### config.mk
export PLATFORM = ihp-sg13g2
export DESIGN_NAME = mul8_seq_ctrl
export DESIGN_NICKNAME = d
export VERILOG_FILES = /design/src/rtl/mul_seq_pkg.sv /design/src/rtl/mul4x4_array.sv /design/src/rtl/mul8_seq_ctrl.sv
export SDC_FILE = /design/constraint.sdc
export NUM_CORES = 1
export LEC_CHECK = 0
export BUFFER_PORTS_ARGS = -buffer_cell sg13g2_buf_2
export CAP_MARGIN = 15
export CORE_ASPECT_RATIO = 1.5
export CORE_UTILIZATION = 24
export DETAILED_ROUTE_END_ITERATION = 8
export GPL_ROUTABILITY_DRIVEN = 0
export PLACE_DENSITY = 0.51
export REMOVE_ABC_BUFFERS = 1
export SKIP_CTS_REPAIR_TIMING = 1
export SLEW_MARGIN = 20
export SYNTH_ARGS = -nofsm -noshare
export SYNTH_HDL_FRONTEND = slang
export SYNTH_SLANG_ARGS = --single-unit
export TNS_END_PERCENT = 30
### constraint.sdc
create_clock -name clk -period 3.47 [get_ports clk]
set_clock_uncertainty 0.2 [all_clocks]
set_input_delay 0 -clock clk [delete_from_list [all_inputs] [get_ports clk]]
set_output_delay 0 -clock clk [all_outputs]
set_load 0.05 [all_outputs]
### src/rtl/mul_seq_pkg.sv
// Shared definitions for the sequential 8x8 multiplier.
//   - Fixed widths of operands, multiplier slice and product.
//   - FSM state encoding. Value 2'd3 is unused and is treated as IDLE.
//   - Shift applied to each partial product, selected by the pass counter.
package mul_seq_pkg;

  localparam int OP_W    = 8;
  localparam int SLICE_W = 4;
  localparam int PROD_W  = 16;

  typedef enum logic [1:0] {
    ST_IDLE = 2'd0,
    ST_MUL  = 2'd1,
    ST_DONE = 2'd2
  } state_e;

  // Shift for each pass: lo*lo, hi*lo, lo*hi, hi*hi.
  localparam logic [3:0] SHIFT_S0 = 4'd0;
  localparam logic [3:0] SHIFT_S1 = 4'd4;
  localparam logic [3:0] SHIFT_S2 = 4'd4;
  localparam logic [3:0] SHIFT_S3 = 4'd8;

  function automatic logic [3:0] step_shift(input logic [1:0] step);
    logic [3:0] sh;
    case (step)
      2'd0:    sh = SHIFT_S0;
      2'd1:    sh = SHIFT_S1;
      2'd2:    sh = SHIFT_S2;
      default: sh = SHIFT_S3;
    endcase
    return sh;
  endfunction

endpackage

### src/rtl/mul4x4_array.sv
// Combinational 4x4 unsigned array multiplier.
// The partial products are formed with AND gates. They are summed row by row
// through ripple chains of full adders.
// Ports:
//   x  in  4  multiplicand slice
//   y  in  4  multiplier slice
//   p  out 8  x*y
module mul4x4_array
  import mul_seq_pkg::*;
(
  input  logic [SLICE_W-1:0]   x,
  input  logic [SLICE_W-1:0]   y,
  output logic [2*SLICE_W-1:0] p
);

  logic [3:0] pp [4];
  logic [4:0] row;
  logic [3:0] s;
  logic       c;

  always_comb begin
    for (int i = 0; i < 4; i++) begin
      for (int j = 0; j < 4; j++) begin
        pp[i][j] = x[j] & y[i];
      end
    end
    p    = '0;
    s    = '0;
    c    = 1'b0;
    // row holds the running sum, already shifted right by the index of the
    // current row. Bit 0 of each row is a final product bit.
    row  = {1'b0, pp[0]};
    p[0] = row[0];
    for (int i = 1; i < 4; i++) begin
      c = 1'b0;
      for (int j = 0; j < 4; j++) begin
        s[j] = row[j+1] ^ pp[i][j] ^ c;
        c    = (row[j+1] & pp[i][j]) | (c & (row[j+1] ^ pp[i][j]));
      end
      row  = {c, s};
      p[i] = row[0];
    end
    p[7:4] = row[4:1];
  end

endmodule

### src/rtl/mul8_seq_ctrl.sv
// Sequential unsigned 8x8 multiplier. It reuses one 4x4 array slice over four
// passes and shift-accumulates the partial products into a 16-bit result.
// Handshake: a transfer happens on a rising edge where valid & ready are both
// high. The producer keeps valid (and its data) stable until that edge.
// out_valid/product are registered. They stay stable until the transfer.
// Ports:
//   clk, rst_n      clock, synchronous active-low reset
//   ena             global enable; low freezes all state
//   in_valid/ready  operand handshake (a, b)
//   out_valid/ready product handshake (product)
//   busy            high while passes are in progress
module mul8_seq_ctrl
  import mul_seq_pkg::*;
(
  input  logic              clk,
  input  logic              rst_n,
  input  logic              ena,
  input  logic              in_valid,
  output logic              in_ready,
  input  logic [OP_W-1:0]   a,
  input  logic [OP_W-1:0]   b,
  output logic              out_valid,
  input  logic              out_ready,
  output logic [PROD_W-1:0] product,
  output logic              busy
);

  state_e            state_q, state_d;
  logic [1:0]        step_q, step_d;
  logic [OP_W-1:0]   a_q, a_d;
  logic [OP_W-1:0]   b_q, b_d;
  logic [PROD_W-1:0] acc_q, acc_d;
  logic [PROD_W-1:0] product_q, product_d;
  logic              out_valid_q, out_valid_d;

  logic              st_idle, st_mul, st_done;
  logic              accept;
  logic [3:0]        x_sl, y_sl;
  logic [7:0]        pp;
  logic [PROD_W-1:0] pp_shifted;
  logic [PROD_W-1:0] acc_sum;

  // The unused encoding 2'd3 behaves exactly like IDLE.
  assign st_mul  = (state_q == ST_MUL);
  assign st_done = (state_q == ST_DONE);
  assign st_idle = !st_mul && !st_done;

  assign in_ready  = ena & (st_idle | (st_done & out_ready));
  assign accept    = in_valid & in_ready;
  assign out_valid = out_valid_q;
  assign product   = product_q;
  assign busy      = st_mul;

  // Bit 0 of step selects the high nibble of a. Bit 1 selects the high nibble of b.
  assign x_sl = step_q[0] ? a_q[7:4] : a_q[3:0];
  assign y_sl = step_q[1] ? b_q[7:4] : b_q[3:0];

  mul4x4_array u_arr (
    .x (x_sl),
    .y (y_sl),
    .p (pp)
  );

  assign pp_shifted = {8'h00, pp} << step_shift(step_q);
  // The maximum total is 0xFE01, so the 16-bit sum never wraps.
  assign acc_sum    = acc_q + pp_shifted;

  always_comb begin
    state_d     = state_q;
    step_d      = step_q;
    a_d         = a_q;
    b_d         = b_q;
    acc_d       = acc_q;
    product_d   = product_q;
    out_valid_d = out_valid_q;
    if (ena) begin
      case (state_q)
        ST_MUL: begin
          acc_d  = acc_sum;
          step_d = step_q + 2'd1;
          if (step_q == 2'd3) begin
            product_d   = acc_sum;
            out_valid_d = 1'b1;
            state_d     = ST_DONE;
          end
        end
        ST_DONE: begin
          if (out_ready) begin
            out_valid_d = 1'b0;
            state_d     = ST_IDLE;
          end
        end
        default: begin
          state_d = ST_IDLE;
        end
      endcase
      // An accept overrides the moves above. From DONE, it also consumes the product.
      if (accept) begin
        a_d     = a;
        b_d     = b;
        acc_d   = '0;
        step_d  = 2'd0;
        state_d = ST_MUL;
      end
    end
  end

  always_ff @(posedge clk) begin
    if (!rst_n) begin
      state_q     <= ST_IDLE;
      step_q      <= 2'd0;
      a_q         <= '0;
      b_q         <= '0;
      acc_q       <= '0;
      product_q   <= '0;
      out_valid_q <= 1'b0;
    end else begin
      state_q     <= state_d;
      step_q      <= step_d;
      a_q         <= a_d;
      b_q         <= b_d;
      acc_q       <= acc_d;
      product_q   <= product_d;
      out_valid_q <= out_valid_d;
    end
  end

endmodule

==> results.md, run 1 <==
- For this run, the number of Yosys warnings is 1.
- The die area is 47000 µm².
- Measured on the finished design, the core utilization comes to 0.317.
- The cell count after synthesis came out at ~570.
- The DRC marker count from the first detailed-route iteration is between 200 and 300.
- The count of antenna diodes in the layout is 0.
- Setup violations remaining at the end of the flow were counted as 7.
- The checks that failed: setup timing.
- The Metal4 wirelength from detailed routing is 588 µm.
- The type of the setup path with the least slack is flip-flop to flip-flop.
- Relative to the synthesized area, the layout overhead comes to 30.0%.
- The critical-path maximum fanout is 8.
- The initial utilization of the core area, before any placement, comes to 0.244.
- The routed design could run at a clock period as short as 3650 ps.
- The final routed DRC violation total is 0.
- Setup repair after global routing could not meet its margin everywhere.
- The primary flip-flop cell chosen by synthesis mapping is sg13g2_dfrbpq_1.
- The cell area that synthesis handed to floorplanning was 7870 µm².
- The routed layout has 4612 vias.
- The cell area reported after detailed placement is approximately 9300 µm².
- The total negative setup slack is -789 ps.
- Detailed routing placed a total of 6780 µm of wire on Metal3.
- After detailed routing, the average wire length per cell comes to 21.6 µm.
- The die is 257 µm tall.
- The final layout contains 847 nets.
- The startpoint class of the critical path is a flip-flop.
- The power per cell area is 131 nW/µm².
- The clock drives 53 sinks.
- The master cell of the clock root buffer is sg13g2_buf_8.
- The final-report max-slew violation count was 0.
- The tightest hold path in the finished design has a slack of 97.4 ps.
- IR analysis of the VDD net gives a maximum drop of between 2000 and 2500 µV.
- The longest clock path from root to sink contains 2 buffers.
- The library cell used most frequently in the layout, excluding fill and tap cells, is sg13g2_buf_1.
- The first detailed-routing pass ran for 4 iterations.
- The summed area of non-filler cells in the final layout is slightly above 10000 µm².
- The cell accounting for the most synthesized area is sg13g2_dfrbpq_1.
- The largest net degree at the start of global routing is 9.
- In this run the standard cell core region covers around 32000 µm².
- The clock latency of the later-clocked register in the worst-skew pair is roughly 180 ps.
- In the final routing, the length of wire on Metal2 measures 10500 µm.
- Sorting the synthesized cells by area gives the leading types as sg13g2_dfrbpq_1 (33%), sg13g2_mux2_1 (7.4%), sg13g2_nand2_1 (6.0%).
- The total count of hold-check failures in the final report is 0.
- The residual overflow from global routing is 0.
- The H-tree was split into 3 levels.
- Detailed placement ended at an HPWL of roughly 14000 µm.
- The count of nets left with antenna violations once routing finished came out at 0.
- In this run the worst hold path is classified as flip-flop to flip-flop.
- The leakage dissipation is 1400 nW.
- For this run, the register share of the synthesized area comes to 0.330.
- The number of global-route vias before repair was about 4500.
- Buffers inserted during clock tree synthesis total 9.
- The highest layer touched by signal routing is Metal4.
- The number of antenna violations at the first check in global routing came to 0.
- The first global-routing pass estimated approximately 28000 µm of wire.
- The total power after layout is around 0.0013 W.
- The average cell area after synthesis is 13.7 µm².
- The critical path data required time is 3330 ps.
- On the worst path, the slowest cell contributes a delay of 250 ps.
- In this run the count of I/O pins placed on the die edge is 40.
- The clock transition at the registers of the reported paths is 30 ps.
- The transition time at the pin with the least slew margin is ~430 ps.
- The number of port buffers is 39.
- In this run, synthesis produced a sequential element count of 53.
- The reported max-cap violation count is 0.
- The aggregate global-route resource usage is 0.0505.
- The die boundary width is 183 µm.
- The critical-path cell with the highest stage delay is sg13g2_mux2_2.
- Of the cells placed in the final design, the portion with a size suffix greater than 1 is 0.144.
- TritonCTS built the clock tree.
- The number of max-fanout violations in the final report is 0.
- The final cycle utilization of the critical path is 1.05.
- STA classifies the critical path endpoint as a flip-flop.
- The synthesized netlist contains 38 unique library cells.
- Of the post-synthesis cell area, the dominant cell type holds 0.330.
- Tap insertion was completed with 0 tapcells.
- The vias per cell is 5.58.
- The aggregate routed wire length is 17900 µm.
- The smallest setup slack after layout is -178 ps.
- In the layout the commonest cells are sg13g2_buf_1 (151), sg13g2_nand2_1 (62), sg13g2_nor2_1 (60).
- The run finished, with violations left.
- The number of placement rows is 58.
- In this run the tightest slew margin relative to its limit is 0.827.
- Derived from the worst setup path, the maximum achievable clock frequency is 274 MHz.
- The data arrival at the endpoint of the critical path is about 3500 ps.
==> cells in the mapped netlist, types with 12 or more instances <==
library cell / count
sg13g2_nand2_1: 65
sg13g2_nor2_1: 65
sg13g2_dfrbpq_1: 53
sg13g2_a21oi_1: 42
sg13g2_and2_1: 34
sg13g2_o21ai_1: 34
sg13g2_mux2_1: 32
sg13g2_buf_1: 27
sg13g2_xnor2_1: 22
sg13g2_nor3_1: 21
sg13g2_nand3_1: 19
sg13g2_a21o_1: 16
sg13g2_a22oi_1: 16
sg13g2_inv_1: 16
sg13g2_a221oi_1: 15
sg13g2_nand2b_1: 13
sg13g2_nor2b_1: 12
==> cell families after synthesis <==
kind of cell | after synthesis | synth area share
AO/OA/AOI/OAI | 126 | 0.169
XOR/XNOR | 30 | 0.0553
buffers and inverters | 60 | 0.0666
flip-flops | 53 | 0.330
multiplexers | 33 | 0.0763
other | 1 | 0.000922
AND/OR/NAND/NOR | 270 | 0.302
==> stage by stage <==
stage | worst slack (ps) | std cells
finish | -178 | 827
CTS | -382 | 780
floorplan | -409 | 581
global placement | -326 | 768
global route | -425 | 827
detailed placement | -343 | 768
==> metal layers <==
layer | vias up | GRT usage
Metal1 | 2487 | -
Metal2 | 2032 | 0.140
Metal4 | 0 | 0
Metal3 | 93 | 0.0698
Metal5 | - | 0
==> registers in the layout (all words and copies together), names as in the netlist <==
signal,count
b_q,8
out_valid,1
step_q,2
state_q,2
acc_q,16
product,16
a_q,8
==> final timing paths <==
path	start	cells past startpoint	end	slack (ps)
min	product[8]$_SDFFE_PN0P_	2	product[8]$_SDFFE_PN0P_	100
min reg2reg	product[8]$_SDFFE_PN0P_	2	product[8]$_SDFFE_PN0P_	100
max	step_q[0]$_SDFFE_PN0P_	25	product[15]$_SDFFE_PN0P_	-180
max reg2reg	step_q[0]$_SDFFE_PN0P_	25	product[15]$_SDFFE_PN0P_	-180
==> power by group <==
group,switching (W),internal [W],total (W)
logic,0.0000684,0.0000657,0.000134
registers,0.00000554,0.000839,0.000844
clock network,0.000163,0.000194,0.000358
==> layout make-up <==
class	count	area (µm²)
Sequential cell	53	2600
Clock inverter	3	16.3
Multi-Input combinational cell	459	4880
Inverter	16	87.1
Timing Repair Buffer	234	2050
Clock buffer	9	212
Fill cell	2282	22100
Tie cell	53	385
==> critical path, delay by kind of cell, from the launching register on <==
| kind | cells | cell delay (ps) |
|---|---|---|
| xor+xnor | 2 | 320 |
| simple gates | 8 | 870 |
| buf+inv | 4 | 520 |
| mux | 2 | 390 |
| compound gates | 9 | 980 |
| flops | 1 | 230 |
Note: power is estimated with default switching activity, not from simulation.
==> run 2, diff against run 1 <==
--- a/config.mk
+++ b/config.mk
@@ -13,6 +13,7 @@
 export GPL_ROUTABILITY_DRIVEN = 0
 export PLACE_DENSITY = 0.51
 export REMOVE_ABC_BUFFERS = 1
+export SETUP_SLACK_MARGIN = 0.5
 export SKIP_CTS_REPAIR_TIMING = 1
 export SLEW_MARGIN = 20
 export SYNTH_ARGS = -nofsm -noshare
==> results.md, run 2 (synthesis results as in run 1) <==
- In the layout the commonest cells are sg13g2_buf_1 (151), sg13g2_nand2_1 (62), sg13g2_nor2_1 (59).
- Of the total power, the clock network draws 0.268.
- Setup violations remaining at the end of the flow were counted as 7.
- During placement, the flow inserted port buffers numbering 39.
- The number of antenna violations at the first check in global routing came to 0.
- The worst setup path is captured at a flip-flop.
- The run finished, with violations left.
- Measured along the x axis, the die boundary spans 183 µm.
- The sequential power share is 0.632.
- Of the cells placed in the final design, the portion with a size suffix greater than 1 is 0.146.
- Of the available clock period, the critical path in the final layout requires 1.05.
- The smallest setup slack after layout is -174 ps.
- The final routed DRC violation total is 0.
- In this run, the number of DRC markers left after iteration 0 of detailed routing was 277.
- The time the worst path needs with I/O delays and setup is 3640 ps.
- The type of the setup path with the least slack is flip-flop to flip-flop.
- The first-pass iteration count of the detailed router is 4.
- TritonCTS built the clock tree.
- The design draws 0.00134 W.
- At the end of the flow the core is filled with cells to 0.317.
- For this run the aggregate overflow at the end of global routing stands at 0.
- The count of nets after finishing is 847.
- TritonCTS created 9 clock buffers.
- The first global-routing pass estimated 27900 µm of wire.
- The portion of total power attributed to combinational logic is 0.100.
- The count of antenna-violating nets left after detailed routing is 0.
- The proportion of total power due to net switching is 0.177.
- Setup repair after global routing could not meet its margin everywhere.
- The internal power component is 0.00110 W.
- The launch point of the worst reg-to-reg path is step_q[0]$_SDFFE_PN0P_.
- Derived from the worst setup path, the maximum achievable clock frequency is approximately 270 MHz.
- The total core area is around 32000 µm².
- Dividing the detail-routed via count by the number of cells gives roughly 5.6.
- The final reports fail on setup timing.
- The critical path data required time is 3330 ps.
- The aggregate global-route resource usage is 0.0505.
- Summed over all cells, the static leakage comes to approximately 1400 nW.
- VDD sags by at most 2260 µV.
- The die area is about 47000 µm².
- Leaving out fill and tap cells, the most frequent cell in the layout is sg13g2_buf_1.
- Across the run, the number of max-cap violations was 0.
- The clock latency of the later-clocked register in the worst-skew pair is 180 ps.
- Dividing the detail-routed wire length by the instance count gives 21.6 µm.
- The number of antenna diodes in the final layout is 0.
- After detailed routing, the total wire length is 17900 µm.
- The master cell of the clock root buffer is sg13g2_buf_8.
- Compared with the post-synthesis result, the final layout area differs by 30.1%.
- The worst hold path begins at product[8]$_SDFFE_PN0P_.
- The number of placement rows is 58.
- The total count of hold-check failures in the final report came to 0.
- The total number of H-tree levels is 3.
- The number of placed instances, taps included, is 768.
- The number of max-fanout violations in the final report came to 0.
- After clock tree synthesis, the clock-pin slew on the worst setup and hold paths is 30 ps.
- The finished layout holds 827 standard cells, fillers aside.
- For this design, the sink count on the clock tree is 53.
- The worst setup path is launched from a flip-flop.
- Entering global routing, the biggest net connects 9 pins.
- Timing analysis after detailed placement gives a worst setup slack of -343 ps.
- The worst max-slew margin expressed relative to the limit is 0.825.
- The wire-length estimate of the detail-placed layout is 14000 µm.
- The number of primary I/O pins is 40.
- The critical-path maximum fanout is 8.
- The type of the worst min-delay path is flip-flop to flip-flop.
- Tracing the worst setup path back leads to its startpoint at step_q[0]$_SDFFE_PN0P_.
- Summed over all nets, the switching power comes to 0.000237 W.
- Dividing total power by cell area gives a power density of 131 nW/µm².
- The transition time at the pin with the least slew margin is ~440 ps.
- During tapcell insertion the tool placed 0 well taps.
- The number of global-route vias before repair is 4481.
- The starting density of the core is 0.244.
- The clock passes through at most 2 buffers.
- The final-report max-slew violation count came to 0.
- The data arrival at the endpoint of the critical path is about 3500 ps.
- The die is 257 µm tall.
- Summing over every cut layer, the via total after detailed routing is 4612.
run 2: cell types whose count changed in the layout (fill, tap and decap cells not counted):
cell and delta:
sg13g2_nor2_2 +1, sg13g2_a21oi_2 +1, sg13g2_a21oi_1 -1, sg13g2_nor2_1 -1
run 2: worst paths after layout:
kind	to	slack, ps	cells after the start
worst max-delay path	product[15]$_SDFFE_PN0P_	-170	25
worst max register to register	product[15]$_SDFFE_PN0P_	-170	25
worst min register to register	product[8]$_SDFFE_PN0P_	100	2
worst min-delay path	product[8]$_SDFFE_PN0P_	100	2
run 2: worst max-delay path: stages (launching register included):
cell and delay [ps]:
sg13g2_dfrbpq_2 230, sg13g2_mux2_2 250, sg13g2_and2_1 100, sg13g2_a21o_1 120, sg13g2_a22oi_1 80, sg13g2_buf_2 140
sg13g2_xnor2_1 160, sg13g2_buf_2 140, sg13g2_a21oi_2 70, sg13g2_nor3_2 90, sg13g2_nand4_1 160, sg13g2_xnor2_1 160
sg13g2_a21o_2 160, sg13g2_a21o_1 110, sg13g2_a21o_1 130, sg13g2_a22oi_1 90, sg13g2_nor3_2 130, sg13g2_buf_1 100
sg13g2_a221oi_1 50, sg13g2_nor4_2 170, sg13g2_buf_2 140, sg13g2_nor4_2 40, sg13g2_o21ai_1 170, sg13g2_nand4_1 150
sg13g2_mux2_1 140, sg13g2_nand3_1 30
run 2: layer usage:
metal,GRT usage,vias to the layer above,share of wire,wire length (µm)
Metal1,-,2488,-,-
Metal2,0.140,2031,0.58,10400
Metal3,0.0698,93,0.38,6790
Metal4,0,0,0.036,637
Metal5,0,-,0,0
run 2: power groups by stage:
stage          clock network, W   logic, W  registers (W)
2_1_floorplan                 0  0.0000659       0.000852
3_3_place_gp                  0   0.000115       0.000853
3_5_place_dp                  0   0.000115       0.000853
4_1_cts                0.000371   0.000115       0.000844
5_1_grt                0.000391   0.000149       0.000844
6_report               0.000358   0.000134       0.000844
run 2: area by class of cell:
class | count | area (µm²)
tie cells | 53 | 385
clock inverters | 3 | 16.3
repair buffers | 234 | 2050
inverters | 16 | 87.1
fillers | 2280 | 22100
multi-input cells | 459 | 4890
clock buffers | 9 | 212
flip-flops and latches | 53 | 2600
run 2: through the flow:
| stage | TNS [ps] | cell area, µm² | hold WS (ps) |
|---|---|---|---|
| 6_report | -772 | 10200 | 97.3 |
| 5_1_grt | -3000 | 10200 | 118 |
| 4_1_cts | -2380 | 9500 | -191 |
| 3_5_place_dp | -2040 | 9270 | 21.5 |
| 3_3_place_gp | -1980 | 9270 | 12.6 |
| 2_1_floorplan | -2410 | 7810 | -113 |
